This run uses the IHP SG13G2 PDK with a modified .lib file. The gates' delay, capacitance and power values were changed, so the results differ from those of the original IHP SG13G2. The other PDK files (.lef, .gds, wire RC) are unchanged.

**config.mk**
```make
export PLATFORM = ihp-sg13g2
export DESIGN_NAME = multicycle_ctrl
export DESIGN_NICKNAME = d
export VERILOG_FILES = /design/src/rtl/multicycle_ctrl.sv
export SDC_FILE = /design/constraint.sdc
export NUM_CORES = 1
export LEC_CHECK = 0
export ABC_AREA = 1
export BUFFER_PORTS_ARGS = -buffer_cell sg13g2_buf_2
export CAP_MARGIN = 15
export CORE_AREA = 18 18 81 84
export CTS_CLUSTER_DIAMETER = 60
export CTS_CLUSTER_SIZE = 4
export DETAILED_ROUTE_END_ITERATION = 16
export DIE_AREA = 0 0 99 102
export LIB_FILES = /design/modified/sg13g2_stdcell_typ_1p20V_25C.lib
export PLACE_DENSITY = 0.58
export SLEW_MARGIN = 0
export SYNTH_ARGS = -nofsm -noshare
export SYNTH_HDL_FRONTEND = slang
export SYNTH_SLANG_ARGS = --single-unit
export TNS_END_PERCENT = 10
```
**constraint.sdc**
```tcl
create_clock -name clk -period 1.05 [get_ports clk]
set_clock_uncertainty 0.15 [all_clocks]
set_input_delay 0.105 -clock clk [delete_from_list [all_inputs] [get_ports clk]]
set_output_delay 0.105 -clock clk [all_outputs]
set_load 0.02 [all_outputs]
```
**src/rtl/multicycle_ctrl.sv**
```systemverilog
// Multicycle CPU control FSM. The instruction is fetched in BEATS memory
// beats of MEM_W bits. Each beat loads one IR slice. The opcode is then
// decoded and the matching execute/memory/writeback sequence is stepped.
// Optional feature: define MULTICYCLE_CTRL_BNE_EN to add a BNE state
// (opcode 000101) that branches when the ALU zero flag is clear.
module multicycle_ctrl #(
    parameter int INSTR_W = 32,
    parameter int MEM_W   = 8,
    localparam int BEATS  = INSTR_W / MEM_W
) (
    input  logic             clk,
    input  logic             reset,
    input  logic [5:0]       opcode,
    input  logic             zero,
    input  logic             mem_ready,
    output logic             mem_read,
    output logic             mem_write,
    output logic [BEATS-1:0] ir_write,
    output logic             iord,
    output logic             mem_to_reg,
    output logic             reg_dst,
    output logic             reg_write,
    output logic             alu_src_a,
    output logic [1:0]       alu_src_b,
    output logic [1:0]       alu_op,
    output logic [1:0]       pc_source,
    output logic             pc_en,
    output logic             illegal_op,
    output logic [3:0]       state_dbg
);

    localparam int BW = (BEATS > 1) ? $clog2(BEATS) : 1;
    localparam logic [BW-1:0] LAST_BEAT = BW'(BEATS - 1);

    localparam logic [3:0] S_FETCH  = 4'd0;
    localparam logic [3:0] S_DECODE = 4'd1;
    localparam logic [3:0] S_MEMADR = 4'd2;
    localparam logic [3:0] S_MEMRD  = 4'd3;
    localparam logic [3:0] S_MEMWB  = 4'd4;
    localparam logic [3:0] S_MEMWR  = 4'd5;
    localparam logic [3:0] S_EXEC   = 4'd6;
    localparam logic [3:0] S_ALUWB  = 4'd7;
    localparam logic [3:0] S_ADDIEX = 4'd8;
    localparam logic [3:0] S_ADDIWB = 4'd9;
    localparam logic [3:0] S_BRANCH = 4'd10;
    localparam logic [3:0] S_JUMP   = 4'd11;
    localparam logic [3:0] S_BNE    = 4'd12;

    localparam logic [5:0] OP_R    = 6'b000000;
    localparam logic [5:0] OP_ADDI = 6'b001000;
    localparam logic [5:0] OP_BEQ  = 6'b000100;
    localparam logic [5:0] OP_BNE  = 6'b000101;
    localparam logic [5:0] OP_J    = 6'b000010;
    localparam logic [5:0] OP_LB   = 6'b100000;
    localparam logic [5:0] OP_SB   = 6'b101000;

    logic [3:0]    state_q, state_d;
    logic [BW-1:0] beat_q, beat_d;

    // Output decode view: while reset is held the outputs already show
    // FETCH beat 0, so nothing downstream sees a stale strobe.
    logic [3:0]    st;
    logic [BW-1:0] bt;
    logic          op_legal;

    assign st        = reset ? S_FETCH : state_q;
    assign bt        = reset ? '0 : beat_q;
    assign state_dbg = st;

    // Opcodes that DECODE knows how to dispatch.
    always_comb begin
        op_legal = 1'b0;
        case (opcode)
            OP_R, OP_ADDI, OP_BEQ, OP_J, OP_LB, OP_SB: op_legal = 1'b1;
`ifdef MULTICYCLE_CTRL_BNE_EN
            OP_BNE: op_legal = 1'b1;
`endif
            default: op_legal = 1'b0;
        endcase
    end

    // State and beat registers; synchronous reset wins over any transition.
    always_ff @(posedge clk) begin
        if (reset) begin
            state_q <= S_FETCH;
            beat_q  <= '0;
        end else begin
            state_q <= state_d;
            beat_q  <= beat_d;
        end
    end

    // Next-state logic; memory states stall until mem_ready.
    always_comb begin
        state_d = state_q;
        beat_d  = beat_q;
        case (state_q)
            S_FETCH: begin
                if (mem_ready) begin
                    if (beat_q == LAST_BEAT) begin
                        beat_d  = '0;
                        state_d = S_DECODE;
                    end else begin
                        beat_d = beat_q + BW'(1);
                    end
                end
            end
            S_DECODE: begin
                case (opcode)
                    OP_R:          state_d = S_EXEC;
                    OP_ADDI:       state_d = S_ADDIEX;
                    OP_BEQ:        state_d = S_BRANCH;
                    OP_J:          state_d = S_JUMP;
                    OP_LB, OP_SB:  state_d = S_MEMADR;
`ifdef MULTICYCLE_CTRL_BNE_EN
                    OP_BNE:        state_d = S_BNE;
`endif
                    default:       state_d = S_FETCH;
                endcase
            end
            S_MEMADR: state_d = (opcode == OP_LB) ? S_MEMRD : S_MEMWR;
            S_MEMRD:  if (mem_ready) state_d = S_MEMWB;
            S_MEMWB:  state_d = S_FETCH;
            S_MEMWR:  if (mem_ready) state_d = S_FETCH;
            S_EXEC:   state_d = S_ALUWB;
            S_ALUWB:  state_d = S_FETCH;
            S_ADDIEX: state_d = S_ADDIWB;
            S_ADDIWB: state_d = S_FETCH;
            S_BRANCH: state_d = S_FETCH;
            S_JUMP:   state_d = S_FETCH;
`ifdef MULTICYCLE_CTRL_BNE_EN
            S_BNE:    state_d = S_FETCH;
`endif
            default: begin
                state_d = S_FETCH;
                beat_d  = '0;
            end
        endcase
    end

    // Moore output decode; only ir_write/pc_en look at mem_ready/zero,
    // and illegal_op looks at the opcode while in DECODE.
    always_comb begin
        mem_read   = 1'b0;
        mem_write  = 1'b0;
        ir_write   = '0;
        iord       = 1'b0;
        mem_to_reg = 1'b0;
        reg_dst    = 1'b0;
        reg_write  = 1'b0;
        alu_src_a  = 1'b0;
        alu_src_b  = 2'b00;
        alu_op     = 2'b00;
        pc_source  = 2'b00;
        pc_en      = 1'b0;
        illegal_op = 1'b0;
        case (st)
            S_FETCH: begin
                mem_read  = 1'b1;
                alu_src_b = 2'b01;
                pc_en     = mem_ready;
                for (int i = 0; i < BEATS; i++)
                    ir_write[i] = mem_ready && (bt == BW'(i));
            end
            S_DECODE: begin
                alu_src_b  = 2'b11;
                illegal_op = ~op_legal;
            end
            S_MEMADR: begin
                alu_src_a = 1'b1;
                alu_src_b = 2'b10;
            end
            S_MEMRD: begin
                mem_read = 1'b1;
                iord     = 1'b1;
            end
            S_MEMWB: begin
                reg_write  = 1'b1;
                mem_to_reg = 1'b1;
            end
            S_MEMWR: begin
                mem_write = 1'b1;
                iord      = 1'b1;
            end
            S_EXEC: begin
                alu_src_a = 1'b1;
                alu_op    = 2'b10;
            end
            S_ALUWB: begin
                reg_write = 1'b1;
                reg_dst   = 1'b1;
            end
            S_ADDIEX: begin
                alu_src_a = 1'b1;
                alu_src_b = 2'b10;
            end
            S_ADDIWB: reg_write = 1'b1;
            S_BRANCH: begin
                alu_src_a = 1'b1;
                alu_op    = 2'b01;
                pc_source = 2'b01;
                pc_en     = zero;
            end
            S_JUMP: begin
                pc_source = 2'b10;
                pc_en     = 1'b1;
            end
`ifdef MULTICYCLE_CTRL_BNE_EN
            S_BNE: begin
                alu_src_a = 1'b1;
                alu_op    = 2'b01;
                pc_source = 2'b01;
                pc_en     = ~zero;
            end
`endif
            default: ;
        endcase
    end

endmodule

```
**ihp-sg13g2_excerpts/config.mk**
```make
# Some lines of ihp-sg13g2/config.mk
# A value set with ?= is a default, which the design's own settings replace.
export DONT_USE_CELLS += \
sg13g2_lgcp_1 \
sg13g2_sighold \
sg13g2_slgcp_1 \
sg13g2_dfrbp_2
export MIN_ROUTING_LAYER    ?= Metal2
export MAX_ROUTING_LAYER    ?= Metal5
```
**ihp-sg13g2_excerpts/tech.lef**
```lef
# Some lines of ihp-sg13g2/lef/sg13g2_tech.lef
LAYER Metal2
  TYPE ROUTING ;
  DIRECTION VERTICAL ;
  PITCH 0.48 ;
  WIDTH 0.20 ;
END Metal2
LAYER Metal3
  TYPE ROUTING ;
  DIRECTION HORIZONTAL ;
  PITCH 0.42 ;
  WIDTH 0.20 ;
END Metal3
LAYER Metal4
  TYPE ROUTING ;
  DIRECTION VERTICAL ;
  PITCH 0.48 ;
  WIDTH 0.20 ;
END Metal4
LAYER Metal5
  TYPE ROUTING ;
  DIRECTION HORIZONTAL ;
  PITCH 0.42 ;
  WIDTH 0.20 ;
END Metal5
# Some lines of ihp-sg13g2/lef/sg13g2_stdcell.lef
SITE CoreSite
  CLASS CORE ;
  SIZE 0.48 BY 3.78 ;
END CoreSite
```
**ihp-sg13g2_excerpts/setRC.tcl**
```tcl
# Some lines of ihp-sg13g2/setRC.tcl
# Resistance in kohm and capacitance in pF, per um of wire. Final timing uses extracted values instead.
set_layer_rc -layer Metal2 -resistance 2.53519E-03 -capacitance 1.69121E-04
set_layer_rc -layer Metal3 -resistance 1.54329E-03 -capacitance 1.82832E-04
set_layer_rc -layer Metal4 -resistance 6.31424E-04 -capacitance 1.66454E-04
set_layer_rc -layer Metal5 -resistance 6.84051E-04 -capacitance 8.57431E-05
set_wire_rc -signal -resistance 2.07259E-03 -capacitance 1.73072E-04
set_wire_rc -clock -resistance 2.48603E-03 -capacitance 1.44812E-04
```
**ihp-sg13g2_excerpts/modified/cells.lib**
```liberty
/* modified .lib: these are not the original PDK's values */
/* Excerpt of the modified library that the flow read. It holds, for a selection of cell families,
   the type with the most total area after synthesis (run 1). It also covers part of the worst setup
   path after layout (run 1). Some of that path's arcs have their delay table, with only the index
   points near the path's slews and loads. Where several tables fit an arc's edges, the slowest sets
   its delay; tables that set no delay on this path are left out. The other tables are samples, cut
   to their first index points. Other cells, attributes and tables are omitted. */
/* /design/modified/sg13g2_stdcell_typ_1p20V_25C.lib (modified) */
library (sg13g2_stdcell_typ_1p20V_25C) {
  delay_model : table_lookup;
  capacitive_load_unit (1,pf);
  leakage_power_unit : "1pW";
  time_unit : "1ns";
  voltage_unit : "1V";
  nom_voltage : 1.2;
  power_lut_template (POWER_7x7ds1) {
    variable_1 : input_transition_time;
    variable_2 : total_output_net_capacitance;
  }
  lu_table_template (TIMING_DELAY_7x7ds1) {
    variable_1 : input_net_transition;
    variable_2 : total_output_net_capacitance;
  }
  power_lut_template (passive_POWER_7x1ds1) {
    variable_1 : input_transition_time;
  }
  cell (sg13g2_a21o_1) {
    area : 12.7008;
    cell_leakage_power : 93.3946;
    pin (X) {
      direction : "output";
      function : "((A1*A2)+B1)";
      timing () {
        related_pin : "A2";
        timing_sense : positive_unate;
        timing_type : combinational;
        when : "!B1";
        cell_fall (TIMING_DELAY_7x7ds1) {
          index_1 ("0.0186, 0.0966");
          index_2 ("0.001, 0.0234");
          values ( \
            "0.128708, 0.211242", \
            "0.168709, 0.252086" \
          );
        }
      }
    }
    pin (A1) {
      direction : "input";
      capacitance : 0.00293499;
    }
    pin (A2) {
      direction : "input";
      capacitance : 0.00303193;
    }
    pin (B1) {
      direction : "input";
      capacitance : 0.00284216;
    }
  }
  cell (sg13g2_buf_1) {
    area : 7.2576;
    cell_leakage_power : 100.388;
    pin (X) {
      direction : "output";
      function : "A";
      timing () {
        related_pin : "A";
        timing_sense : positive_unate;
        timing_type : combinational;
        cell_rise (TIMING_DELAY_7x7ds1) {
          index_1 ("0.0186, 0.0966, 0.174");
          index_2 ("0.001, 0.0234, 0.039");
          values ( \
            "0.053677, 0.12454, 0.171602", \
            "0.0896122, 0.161166, 0.208305", \
            "0.112091, 0.184441, 0.23149" \
          );
        }
      }
    }
    pin (A) {
      direction : "input";
      capacitance : 0.002535;
    }
  }
  cell (sg13g2_buf_8) {
    area : 23.5872;
    pin (X) {
      direction : "output";
      function : "A";
      timing () {
        related_pin : "A";
        timing_sense : positive_unate;
        timing_type : combinational;
        cell_rise (TIMING_DELAY_7x7ds1) {
          index_1 ("0.0186, 0.0966");
          index_2 ("0.001, 0.1872");
          values ( \
            "0.06034, 0.139008", \
            "0.101173, 0.181111" \
          );
        }
      }
    }
    pin (A) {
      direction : "input";
      capacitance : 0.00959367;
    }
  }
  cell (sg13g2_dfrbpq_1) {
    area : 48.9888;
    cell_leakage_power : 597.304;
    pin (Q) {
      direction : "output";
      function : "IQ";
    }
    pin (CLK) {
      direction : "input";
      capacitance : 0.00271429;
      internal_power () {
        rise_power (passive_POWER_7x1ds1) {
          index_1 ("0.0186, 0.0966, 0.174");
          values ( \
            "0.00938978, 0.00906142, 0.00908386" \
          );
        }
      }
    }
    pin (D) {
      direction : "input";
      capacitance : 0.00139123;
    }
    pin (RESET_B) {
      direction : "input";
      capacitance : 0.00498493;
    }
    ff (IQ,IQN) {
      clear : "RESET_B'";
      clocked_on : "CLK";
      next_state : "D";
    }
  }
  cell (sg13g2_dfrbpq_2) {
    area : 50.8032;
    pin (Q) {
      direction : "output";
      function : "IQ";
      timing () {
        related_pin : "CLK";
        timing_sense : non_unate;
        timing_type : rising_edge;
        cell_fall (TIMING_DELAY_7x7ds1) {
          index_1 ("0.0186, 0.0966, 0.174");
          index_2 ("0.001, 0.0468");
          values ( \
            "0.148448, 0.20396", \
            "0.181892, 0.23734", \
            "0.204422, 0.259866" \
          );
        }
      }
    }
    pin (CLK) {
      direction : "input";
      capacitance : 0.00272348;
    }
    pin (D) {
      direction : "input";
      capacitance : 0.00139481;
    }
    pin (RESET_B) {
      direction : "input";
      capacitance : 0.00502811;
    }
    ff (IQ,IQN) {
      clear : "RESET_B'";
      clocked_on : "CLK";
      next_state : "D";
    }
  }
  cell (sg13g2_inv_1) {
    area : 5.4432;
    cell_leakage_power : 42.2121;
    pin (Y) {
      direction : "output";
      function : "!(A)";
      internal_power () {
        related_pin : "A";
        rise_power (POWER_7x7ds1) {
          index_1 ("0.0186, 0.0966, 0.174");
          index_2 ("0.001, 0.0234");
          values ( \
            "0.000865471, 0.00111294", \
            "0.000865214, 0.000975184", \
            "0.000969798, 0.000943435" \
          );
        }
      }
    }
    pin (A) {
      direction : "input";
      capacitance : 0.00252336;
    }
  }
  cell (sg13g2_inv_2) {
    area : 7.2576;
    pin (Y) {
      direction : "output";
      function : "!(A)";
      timing () {
        related_pin : "A";
        timing_sense : negative_unate;
        timing_type : combinational;
        cell_rise (TIMING_DELAY_7x7ds1) {
          index_1 ("0.0186, 0.0966");
          index_2 ("0.001, 0.0468");
          values ( \
            "0.01967, 0.0927323", \
            "0.0370299, 0.139388" \
          );
        }
      }
    }
    pin (A) {
      direction : "input";
      capacitance : 0.00499389;
    }
  }
  cell (sg13g2_nand2_1) {
    area : 7.2576;
    cell_leakage_power : 82.0581;
    pin (Y) {
      direction : "output";
      function : "!(A*B)";
      internal_power () {
        related_pin : "B";
        rise_power (POWER_7x7ds1) {
          index_1 ("0.0186, 0.0966");
          index_2 ("0.001, 0.0234, 0.039");
          values ( \
            "0.00109335, 0.00117604, 0.00116221", \
            "0.00100784, 0.00109974, 0.00110265" \
          );
        }
      }
    }
    pin (A) {
      direction : "input";
      capacitance : 0.00271277;
    }
    pin (B) {
      direction : "input";
      capacitance : 0.00279943;
    }
  }
  cell (sg13g2_nand2_2) {
    area : 10.8864;
    pin (Y) {
      direction : "output";
      function : "!(A*B)";
      timing () {
        related_pin : "A";
        timing_sense : negative_unate;
        timing_type : combinational;
        cell_fall (TIMING_DELAY_7x7ds1) {
          index_1 ("0.0186, 0.0966, 0.174");
          index_2 ("0.001, 0.0468");
          values ( \
            "0.0249831, 0.115638", \
            "0.0437978, 0.152897", \
            "0.0544135, 0.185259" \
          );
        }
      }
    }
    pin (A) {
      direction : "input";
      capacitance : 0.00525612;
    }
    pin (B) {
      direction : "input";
      capacitance : 0.00537034;
    }
  }
  cell (sg13g2_nor2_1) {
    area : 7.2576;
    cell_leakage_power : 59.7049;
    pin (Y) {
      direction : "output";
      function : "!(A+B)";
    }
    pin (A) {
      direction : "input";
      capacitance : 0.00331434;
    }
    pin (B) {
      direction : "input";
      capacitance : 0.00318178;
    }
  }
  cell (sg13g2_nor2_2) {
    area : 10.8864;
    pin (Y) {
      direction : "output";
      function : "!(A+B)";
      timing () {
        related_pin : "A";
        timing_sense : negative_unate;
        timing_type : combinational;
        cell_rise (TIMING_DELAY_7x7ds1) {
          index_1 ("0.0186, 0.0966");
          index_2 ("0.001, 0.0234");
          values ( \
            "0.0547585, 0.147622", \
            "0.0871921, 0.190288" \
          );
        }
      }
    }
    pin (A) {
      direction : "input";
      capacitance : 0.00632562;
    }
    pin (B) {
      direction : "input";
      capacitance : 0.00610871;
    }
  }
  cell (sg13g2_o21ai_1) {
    area : 9.072;
    cell_leakage_power : 140.57;
    pin (Y) {
      direction : "output";
      function : "!((A1+A2)*B1)";
      timing () {
        related_pin : "A1";
        timing_sense : negative_unate;
        timing_type : combinational;
        cell_rise (TIMING_DELAY_7x7ds1) {
          index_1 ("0.0186, 0.0966, 0.174");
          index_2 ("0.001, 0.0234");
          values ( \
            "0.0494627, 0.165484", \
            "0.0705577, 0.189464", \
            "0.0842742, 0.209986" \
          );
        }
      }
    }
    pin (A1) {
      direction : "input";
      capacitance : 0.00279839;
    }
    pin (A2) {
      direction : "input";
      capacitance : 0.0027727;
    }
    pin (B1) {
      direction : "input";
      capacitance : 0.00266399;
    }
  }
  cell (sg13g2_tiehi) {
    area : 7.2576;
    cell_leakage_power : 58.0661;
    pin (L_HI) {
      direction : "output";
      function : "1";
    }
  }
}
```
# results with the modified .lib
# Cells and area after synthesis (run 1), for the excerpt's cell types
[synth_cells_by_type]
columns = ["lib_cell", "count", "total_area_um2"]
rows = [
  ["dfrbpq_1", 6, 293.9],
  ["inv_1", 44, 239.5],
  ["nand2_1", 33, 239.5],
  ["o21ai_1", 19, 172.4],
  ["nand2_2", 6, 65.3],
  ["inv_2", 6, 43.5],
  ["nor2_1", 6, 43.5],
  ["nor2_2", 2, 21.8],
  ["buf_1", 2, 14.5],
  ["a21o_1", 1, 12.7],
  ["tiehi", 1, 7.3],
  ["other types (6)", 23, 225.0],
  ["total", 149, 1378.9],
]

# Slew, load and delay along the final worst setup path (run 1)
# With extracted wires. A load is pins plus wire; the timer also models wire resistance, so a delay can differ from the table's value at that load.
[layout_path_start]
kind = "reg-to-output"
launch_clock_arrival_ns = 0.1549
[layout_arcs]
columns = ["lib_cell", "pins", "edges", "wire_delay_in_ns", "input_slew_ns", "fanout", "load_cap_pF", "cell_delay_ns", "out_arrival_ns"]
rows = [
  ["dfrbpq_2", "CLK -> Q", "rise -> fall", 0.0000, 0.0381, 5, 0.0312, 0.1931, 0.3480],
  ["nor2_2", "A -> Y", "fall -> rise", 0.0002, 0.0536, 3, 0.0191, 0.1479, 0.4961],
  ["buf_1", "A -> X", "rise -> rise", 0.0002, 0.1355, 1, 0.0064, 0.1182, 0.6145],
  ["nand2_2", "A -> Y", "rise -> fall", 0.0001, 0.0420, 4, 0.0144, 0.0587, 0.6733],
  ["a21o_1", "A2 -> X", "fall -> fall", 0.0001, 0.0506, 1, 0.0056, 0.1620, 0.8354],
  ["inv_2", "A -> Y", "fall -> rise", 0.0000, 0.0435, 1, 0.0115, 0.0441, 0.8795],
  ["buf_8", "A -> X", "rise -> rise", 0.0001, 0.0373, 1, 0.0248, 0.0801, 0.9597],
]
[layout_path_end]
arrival_time_ns = 0.9603
required_time_ns = 0.7950
path_slack_ns = -0.1653

# results with the modified .lib
==> results.cfg, run 1 <==
[clock_network]
clk_latency_ns = 0.16
clkSinkCount = 6
htreeDepth = 1
cts-root-buf = buf_2
cts_buffers = 3
cts_hold_buf = 0
cts_max_path_buffers = 2
cts_tree = done
path_clk_slew_ns = 0.04

[status]
violations = setup timing
outcome = finished with violations

[sta]
setup_violations = 22
finalHoldViolations = 0
drv_fanout = 0
slew_violations = 0
worst_pin_slew_ns = 0.1479
fin_crit_ns = 1.215
rsz0062_at_grt = true
slew_headroom_pct = 94.10
holdWs_ns = 0.1186
fmax_mhz = 822.9
fin_crit_sh_pct = 115.7
worst_slack_ns = -0.1653

[worst_setup_path]
endpoint = iord
reg2reg_slack_ns = -0.12
rr_worst_depth = 10
crit_path_start = state_q[3]
reg2reg_to = state_q[1]
crit_chain = nor2_2 > buf_1 > nand2_2 > a21o_1 > inv_2 > buf_8
crit_arrival_ns = 0.96
end_kind = primary output
worstSetupPathType = register to primary output
critPathMaxStageDelay_ns = 0.19
crit_slowest_cell = dfrbpq_2
critPathLaunchType = register
worstPathRequired_ns = 0.79
critPathBufInv = 3
cp_top_family = buffers and inverters
r2r-start = state_q[3]
crit_fanout = 5
path_depth = 6

[power_and_ir_drop]
powerDensity_mw_per_mm2 = 693.7
leakage_nw = 118.2
ir_worst_vdd_v = 0.005298

[placed_design]
place_ws_ns = -0.09671
dp_hpwl_um = 2979
place.port_buffers = 32
numPlacedInstances = 210
dpl_cell_area_mm2 = 0.001912
finalWeightedCongestion = 0.4774

[global_routing]
grt_max_degree = 9
antenna_found_initial = 0
grt_pass1_vias = 1083
overflow = 0
grt_pass1_wl_um = 6055
track_usage_pct = 5.236

[floorplanning]
die-area_mm2 = 0.01010
die_x_um = 99
ioPinCount = 33
fp.dieH_um = 102
core_area_mm2 = 0.004010
nWellTaps = 0
rows = 17
initial_utilization_pct = 34.39

[logic_synthesis]
synth.most_common_cell = inv_1
ys_seq_area_share_pct = 21.32
syn_area_mm2 = 0.001379
synth_flop_cell = dfrbpq_1
syn_area_per_cell_um2 = 9.255
synth_top_area_cell = dfrbpq_1
synth_area_leaders = dfrbpq_1 (21%), inv_1 (17%), nand2_1 (17%)
ys_types = 17
ys_top_cells_by_count = inv_1 (44), nand2_1 (33), o21ai_1 (19), nand3_1 (13)
yosys_warnings = 1
synth.top_cell.area_share_pct = 21.32
syn_inst = 149
ys_ff_latch = 6

[route]
top_layer_used = Metal4
via_per_inst = 4.716
drc = 0
drt_iter0_markers = 36
wl_metal3_um = 1474
first_pass_iters = 4
wl_per_cell_um = 16.11
wirelength_um = 3738
vias = 1094
metal2_length_um = 2135
wl_metal4_um = 129
ant_nets = 0

[min_path]
min_path_type = input port to register

[final_layout]
area_growth_pct = 63.55
final_net_count = 243
finish.utilization_pct = 56.24
finalInstanceArea_mm2 = 0.002255
drive_gt1_share_pct = 36.64
fin_cells = 232
diodes = 0

[job]
cap_violations = 0
[state kept, by name (all words and copies together), names as in the netlist]
| signal | cells |
|---|---|
| beat_q | 2 |
| state_q | 4 |
[cell type report]
type | count | area (um2)
inverter | 51 | 317.5
tie | 6 | 43.55
timing repair buffer | 76 | 734.8
clock buffer | 4 | 34.47
fill | 258 | 1755
sequential | 6 | 301.2
multi-input combinational | 89 | 823.7
[where the power goes]
group	total, mW	internal [mW]	switching, mW
sequential	0.418	0.353	0.0650
combinational	1.03	0.393	0.638
clock	0.116	0.0640	0.0516
total	1.56	0.810	0.754
[layout by cell type, fill, tap and decap left out, drive strengths merged]
master  Yosys  routed
tiehi       1       6
nor2b       1       1
nand2b      3       3
inv        51      51
nand2      39      39
a21o        1       1
o21ai      19      19
nor2        8       8
buf         2      80
nand4       4       4
dfrbpq      6       6
nor3        1       1
nand3      13      13
[layer usage]
metal	track usage, %	vias to the layer above
Metal5	0	-
Metal3	7.692	23
Metal2	13.87	464
Metal4	0	0
Metal1	-	607
[worst register-to-register path, delay by kind of cell, from the launching register on]
family / cells / stage delay [ns]
simple gates: 4 / 0.35
flops: 1 / 0.19
buf+inv: 4 / 0.29
compound gates: 2 / 0.11
[how the worst min path moves through the flow]
stage | from | to | cells after the start | slack (ns)
CTS | opcode[3] | state_q[3] | 7 | 0.12
global placement | beat_q[1] | beat_q[1] | 4 | 0.20
detailed placement | beat_q[0] | beat_q[0] | 4 | 0.22
floorplan | reset | beat_q[0] | 5 | 0.11
finish | opcode[3] | state_q[3] | 7 | 0.12
global route | opcode[3] | state_q[3] | 7 | 0.14
[what timing repair did]
item,CTS,global route
setup buffers,13,6
setup endpoints to repair,24,26
pin swaps,11,8
gates cloned,0,0
gates resized for setup,16,17
[stage by stage]
| stage | total power [mW] | setup TNS [ns] |
|---|---|---|
| after CTS | 1.505 | -2.591 |
| final | 1.565 | -2.387 |
| after floorplan | 0.8993 | -0.06299 |
| after detailed placement | 1.271 | -0.4337 |
| after global routing | 1.737 | -4.461 |
| after global placement | 1.244 | -0.1734 |
[kinds of logic (layout without fill, tap and decap cells)]
group / after synthesis / in the layout / share of synthesized area, %
DFF: 6 / 6 / 21.32
and+or+nand+nor: 69 / 69 / 42.37
buffers and inverters: 53 / 131 / 22.37
AOI/OAI and AO/OA: 20 / 20 / 13.42
other: 1 / 6 / 0.5263
Power figures use the tool's default switching activity.
==> run 2: changes to the inputs <==
--- a/config.mk
+++ b/config.mk
@@ -5,7 +5,6 @@
 export SDC_FILE = /design/constraint.sdc
 export NUM_CORES = 1
 export LEC_CHECK = 0
-export ABC_AREA = 1
 export BUFFER_PORTS_ARGS = -buffer_cell sg13g2_buf_2
 export CAP_MARGIN = 15
 export CORE_AREA = 18 18 81 84
@@ -14,7 +13,7 @@
 export DETAILED_ROUTE_END_ITERATION = 16
 export DIE_AREA = 0 0 99 102
 export LIB_FILES = /design/modified/sg13g2_stdcell_typ_1p20V_25C.lib
-export PLACE_DENSITY = 0.58
+export PLACE_DENSITY = 0.59
 export SLEW_MARGIN = 0
 export SYNTH_ARGS = -nofsm -noshare
 export SYNTH_HDL_FRONTEND = slang
# results with the modified .lib
==> run 2 against run 1 <==
The run still ends with setup timing unresolved. First-iteration DRC count is 120% higher. Non-clock buffer count grew 17. Critical path type is now register to register. Die area is the same. Global-route usage rose by 0.97 points. Wire length increased by 22%. Setup slack got worse by 0.20 ns. Sequential power fell by 16%. Clock power up 6%. Highest routed layer unchanged. Area after synthesis is 2.2% higher. Maximum frequency down 14%.
==> results.cfg, run 2 <==
[status]
outcome = finished with violations
violations = setup timing

[job]
cap_violations = 0

[logic_synthesis]
synth_xor_area_share_pct = 4.119
ys_seq_area_share_pct = 20.85
syn_inst = 120
synth-compound-area-share_pct = 12.22
ys_top_cells_by_count = nor2_1 (18), nor3_1 (12), nand2_1 (11), a21oi_1 (8), o21ai_1 (7)
syn_area_per_cell_um2 = 11.75
synth_flop_cell = dfrbpq_1
synth_comb_area_leader = simple AND/OR/NAND/NOR gates
ys_ff_latch = 6
synth.top_cell.area_share_pct = 20.85
synth_area_leaders = dfrbpq_1 (21%), nor2_1 (9.3%), nor3_1 (7.7%)
ys_types = 30
synth_mux_area_share_pct = 2.574
syn_area_mm2 = 0.001410
synth.most_common_cell = nor2_1
yosys_warnings = 1
synth_top_area_cell = dfrbpq_1
synth-simple-area-share_pct = 50.71

[route]
drc = 0
first_pass_iters = 4
metal2_length_um = 2811
drt_iter0_markers = 80
vias = 1158
wl_metal4_um = 160
wl_per_cell_um = 21.22
wirelength_um = 4542
via_per_inst = 5.411
wl_metal3_um = 1570
ant_nets = 0

[floorplanning]
ioPinCount = 33
rows = 17
nWellTaps = 0
die-area_mm2 = 0.01010
core_area_mm2 = 0.004010
fp.dieH_um = 102
die_x_um = 99
initial_utilization_pct = 35.16

[power_and_ir_drop]
powerDensity_mw_per_mm2 = 579.0
comb_power_share_pct = 64.2
p_seq_share_pct = 26.6
share_clk_of_total_power_pct = 9.3
swShare_pct = 44.02
p_int_mw = 0.7415
ir_worst_vdd_v = 0.007385
p_sw_mw = 0.5832
leakage_nw = 114.5

[final_layout]
fill_cells = 254
top_register = state_q
diodes = 0
final_cell_mix = buf_2 (51), buf_1 (44), nor2_1 (15)
largest_reg_flops = 4
final_net_count = 225
finish.utilization_pct = 57.06
mostFrequentLayoutCell = buf_2
top_regs = state_q (4), beat_q (2)
drive_gt1_share_pct = 37.85
area_growth_pct = 62.29

[placed_design]
dp_hpwl_um = 3460
finalWeightedCongestion = 0.4934
place.port_buffers = 32

[sta]
finalHoldViolations = 0
fin_crit_sh_pct = 135.0
fin_crit_ns = 1.418
worst_slack_ns = -0.3676
setup_violations = 28
slew_violations = 0
drv_fanout = 0
holdWs_ns = 0.1821
rsz0062_at_grt = true
slew_headroom_pct = 89.63
worst_pin_slew_ns = 0.2599
fmax_mhz = 705.4

[clock_network]
cts_tree = done
cts_hold_buf = 0
clkSinkCount = 6
path_clk_slew_ns = 0.05
cts_buffers = 3
htreeDepth = 1
cts_max_path_buffers = 2
clk_latency_ns = 0.16
cts-root-buf = buf_2

[worst_setup_path]
critPathLaunchType = register
crit_arrival_ns = 1.32
worstPathRequired_ns = 0.95
crit_fanout = 6
end_kind = register
worstSetupPathType = register to register

[global_routing]
track_usage_pct = 6.206
grt_max_degree = 9
overflow = 0
grt_pass1_vias = 1149
grt_pass1_wl_um = 7149
antenna_found_initial = 0

[min_path]
min_path_type = input port to register
run 2: worst max-delay path, stage by stage (launching register included):
cell	delay, ns
dfrbpq_2	0.19
or2_1	0.17
nor2_2	0.14
buf_1	0.11
buf_1	0.08
buf_1	0.07
buf_2	0.09
a21oi_2	0.09
buf_1	0.10
nand2_1	0.05
a21oi_2	0.08
run 2: path summary, 6_finish.rpt:
kind         slack [ns]       start  cells after the start    endpoint
max               -0.37  state_q[3]                     10   beat_q[0]
min                0.18   opcode[3]                      5  state_q[3]
max reg2reg       -0.37  state_q[3]                     10   beat_q[0]
min reg2reg        0.26  state_q[3]                      3  state_q[3]
run 2: per-stage QoR:
| step | setup WS [ns] | TNS, ns | cells | area, um2 | power [mW] |
|---|---|---|---|---|---|
| 3_5_place_dp | -0.2610 | -3.482 | 193 | 2005 | 1.012 |
| 3_3_place_gp | -0.2605 | -2.842 | 193 | 2005 | 0.9901 |
| 5_1_grt | -0.4205 | -8.437 | 214 | 2288 | 1.420 |
| 4_1_cts | -0.3239 | -6.235 | 208 | 2170 | 1.221 |
| 2_1_floorplan | -0.2125 | -2.067 | 125 | 1501 | 0.7655 |
| 6_report | -0.3676 | -6.285 | 214 | 2288 | 1.325 |
run 2: layer usage:
layer / GRT usage, % / up-vias / part of all wire, %
Metal1: - / 603 / -
Metal2: 17.87 / 534 / 62
Metal3: 7.990 / 21 / 35
Metal4: 0 / 0 / 3.5
Metal5: 0 / - / 0
run 2: cells by family after synthesis:
| group | after synthesis |
|---|---|
| and+or+nand+nor | 75 |
| AOI/OAI and AO/OA | 18 |
| buffers and inverters | 14 |
| DFF | 6 |
| xor gates and xnor gates | 4 |
| muxes | 2 |
| other | 1 |
run 2: area by class of cell:
cell class / instances / area, um2 / area share (%)
repair buffers: 93 / 794.7 / 34.73
clock buffers: 4 / 34.47 / 1.507
tie cells: 6 / 43.55 / 1.903
multi-input cells: 99 / 1081 / 47.26
flip-flops and latches: 6 / 301.2 / 13.16
inverters: 6 / 32.66 / 1.427
run 2: power groups by stage:
stage / logic (mW) / registers, mW / clock network (mW)
6_report: 0.850 / 0.352 / 0.123
5_1_grt: 0.924 / 0.356 / 0.140
4_1_cts: 0.744 / 0.353 / 0.125
3_5_place_dp: 0.659 / 0.353 / 0
3_3_place_gp: 0.639 / 0.351 / 0
2_1_floorplan: 0.415 / 0.351 / 0
run 2: what timing repair did:
item,4_1_cts,5_1_grt
setup buffers,11,6
gates resized for setup,14,18
setup endpoints to repair,29,29
pin swaps,11,8
==> run 3: changes to the inputs <==
--- a/config.mk
+++ b/config.mk
@@ -7,13 +7,15 @@
 export LEC_CHECK = 0
 export BUFFER_PORTS_ARGS = -buffer_cell sg13g2_buf_2
 export CAP_MARGIN = 15
+export CELL_PAD_IN_SITES_DETAIL_PLACEMENT = 1
+export CELL_PAD_IN_SITES_GLOBAL_PLACEMENT = 1
 export CORE_AREA = 18 18 81 84
 export CTS_CLUSTER_DIAMETER = 60
 export CTS_CLUSTER_SIZE = 4
 export DETAILED_ROUTE_END_ITERATION = 16
 export DIE_AREA = 0 0 99 102
 export LIB_FILES = /design/modified/sg13g2_stdcell_typ_1p20V_25C.lib
-export PLACE_DENSITY = 0.59
+export PLACE_DENSITY = 0.78
 export SLEW_MARGIN = 0
 export SYNTH_ARGS = -nofsm -noshare
 export SYNTH_HDL_FRONTEND = slang
# results with the modified .lib
==> run 3 against run 2 <==
The flow still finishes with violations (setup timing). Design area decreased by 0.56%. Sequential share of layout area is 0.073 points higher. Largest cell class unchanged. Register-to-register slack improved by 0.07 ns. Clock power decreased by 6%. Count of clock-buffer cells in the layout is the same. Worst hold slack worse by 0.039 ns. Core utilization is 0.32 points lower.
==> results.cfg, run 3 (synthesized netlist as in run 2, its figures left out) <==
[final_layout]
largest_reg_flops = 4
final_net_count = 215
top_register = state_q
area_growth_pct = 61.39
fill_cells = 335
diodes = 0
multi_input_area_mm2 = 0.001103
fin_cells = 204
drive_gt1_share_pct = 40.20
top_regs = state_q (4), beat_q (2)
final_cell_mix = buf_2 (44), buf_1 (37), nor2_1 (14)
regArea_um2 = 301.2
mostFrequentLayoutCell = buf_2

[status]
outcome = finished with violations
violations = setup timing

[route]
wl_metal3_um = 1634
vias = 1103
wirelength_um = 4830
drt_iter0_markers = 107
drc = 0
first_pass_iters = 4
via_per_inst = 5.407
wl_metal4_um = 128
wl_per_cell_um = 23.68
metal2_length_um = 3067
ant_nets = 0

[floorplanning]
initial_utilization_pct = 35.16
nWellTaps = 0
rows = 17
ioPinCount = 33
die_x_um = 99
fp.dieH_um = 102
die-area_mm2 = 0.01010
core_area_mm2 = 0.004010

[sta]
fin_crit_sh_pct = 133.4
worst_slack_ns = -0.3504
fmax_mhz = 714.1
setup_violations = 26
slew_headroom_pct = 89.13
rsz0062_at_grt = true
finalHoldViolations = 0
worst_pin_slew_ns = 0.2726
fin_crit_ns = 1.400
drv_fanout = 0
slew_violations = 0

[global_routing]
grt_max_degree = 9
grt_pass1_vias = 1143
antenna_found_initial = 0
track_usage_pct = 6.404
grt_pass1_wl_um = 7221
overflow = 0

[clock_network]
cts_max_path_buffers = 2
clkSinkCount = 6
path_clk_slew_ns = 0.05
cts_buffers = 3
htreeDepth = 1
cts-root-buf = buf_2
cts_tree = done
clk_latency_ns = 0.16
cts_hold_buf = 0

[worst_setup_path]
crit_slowest_cell = dfrbpq_2
critPathBufInv = 2
crit_fanout = 5
worstPathRequired_ns = 0.79
end_kind = primary output
crit_chain = or2_1 > nor2_2 > nand2_2 > buf_1 > nor3_2 > buf_2
crit_arrival_ns = 1.15
cp_top_family = simple AND/OR/NAND/NOR gates
worstSetupPathType = register to primary output
critPathLaunchType = register
critPathMaxStageDelay_ns = 0.19

[min_path]
min_path_type = input port to register

[power_and_ir_drop]
powerDensity_mw_per_mm2 = 560.4
leakage_nw = 89.51
ir_worst_vdd_v = 0.003769
total_power_mw = 1.275

[placed_design]
dp_hpwl_um = 3732
place.port_buffers = 32
numPlacedInstances = 192
finalWeightedCongestion = 0.4857

[job]
cap_violations = 0
-- run 3: cell types whose count changed in the layout (fill, tap and decap cells not counted), moves of 2 or more --
cell,delta
inv_1,-2
inv_2,+2
nor3_2,+2
nor2b_2,-2
nor3_1,-2
buf_4,+2
nor2b_1,+2
buf_2,-7
buf_1,-7
buf_8,+2
-- run 3: worst min-delay path: stages --
cell     delay, ns
buf_2         0.14
buf_8         0.14
a21oi_2       0.04
-- run 3: where the power goes --
group / internal, mW / switching, mW / total, mW
clock: 0.0640 / 0.0518 / 0.116
sequential: 0.326 / 0.0313 / 0.357
combinational: 0.313 / 0.490 / 0.802
-- run 3: worst paths after layout --
kind,start,end,slack [ns],cells past startpoint
worst max-delay path,state_q[3],ir_write[2],-0.35,6
worst min-delay path,reset,beat_q[0],0.14,3
worst max register to register,state_q[3],state_q[2],-0.30,5
worst min register to register,beat_q[0],beat_q[0],0.28,3
-- run 3: final cells by class --
cell class | count | area share (%)
clock buffers | 4 | 1.515
inverters | 6 | 1.595
multi-input cells | 99 | 48.48
flip-flops and latches | 6 | 13.24
tie cells | 6 | 1.914
repair buffers | 83 | 33.25
-- run 3: per-stage QoR --
| step | hold slack, ns | area (um2) | util [%] | TNS (ns) | setup WS (ns) |
|---|---|---|---|---|---|
| floorplan | 0.08138 | 1501 | - | -2.067 | -0.2125 |
| global placement | 0.2218 | 2016 | 50.27 | -2.485 | -0.1952 |
| detailed placement | 0.2527 | 2016 | 50.27 | -3.842 | -0.3137 |
| CTS | 0.1273 | 2168 | 54.07 | -6.027 | -0.3445 |
| global route | 0.1477 | 2275 | 56.74 | -8.191 | -0.4225 |
| finish | 0.1433 | 2275 | 56.74 | -5.913 | -0.3504 |
-- run 3: routing by layer --
layer / up-vias / GRT usage [%] / share of wire (%)
Metal1: 585 / - / -
Metal2: 497 / 18.62 / 63
Metal3: 21 / 8.101 / 34
Metal4: 0 / 0 / 2.7
Metal5: - / 0 / 0
-- run 3: timing repair --
action,4_1_cts,5_1_grt
endpoints found under the hold margin,0,0
setup endpoints to repair,29,29
pin swaps,11,5
setup buffers,4,4
resized for setup,16,16
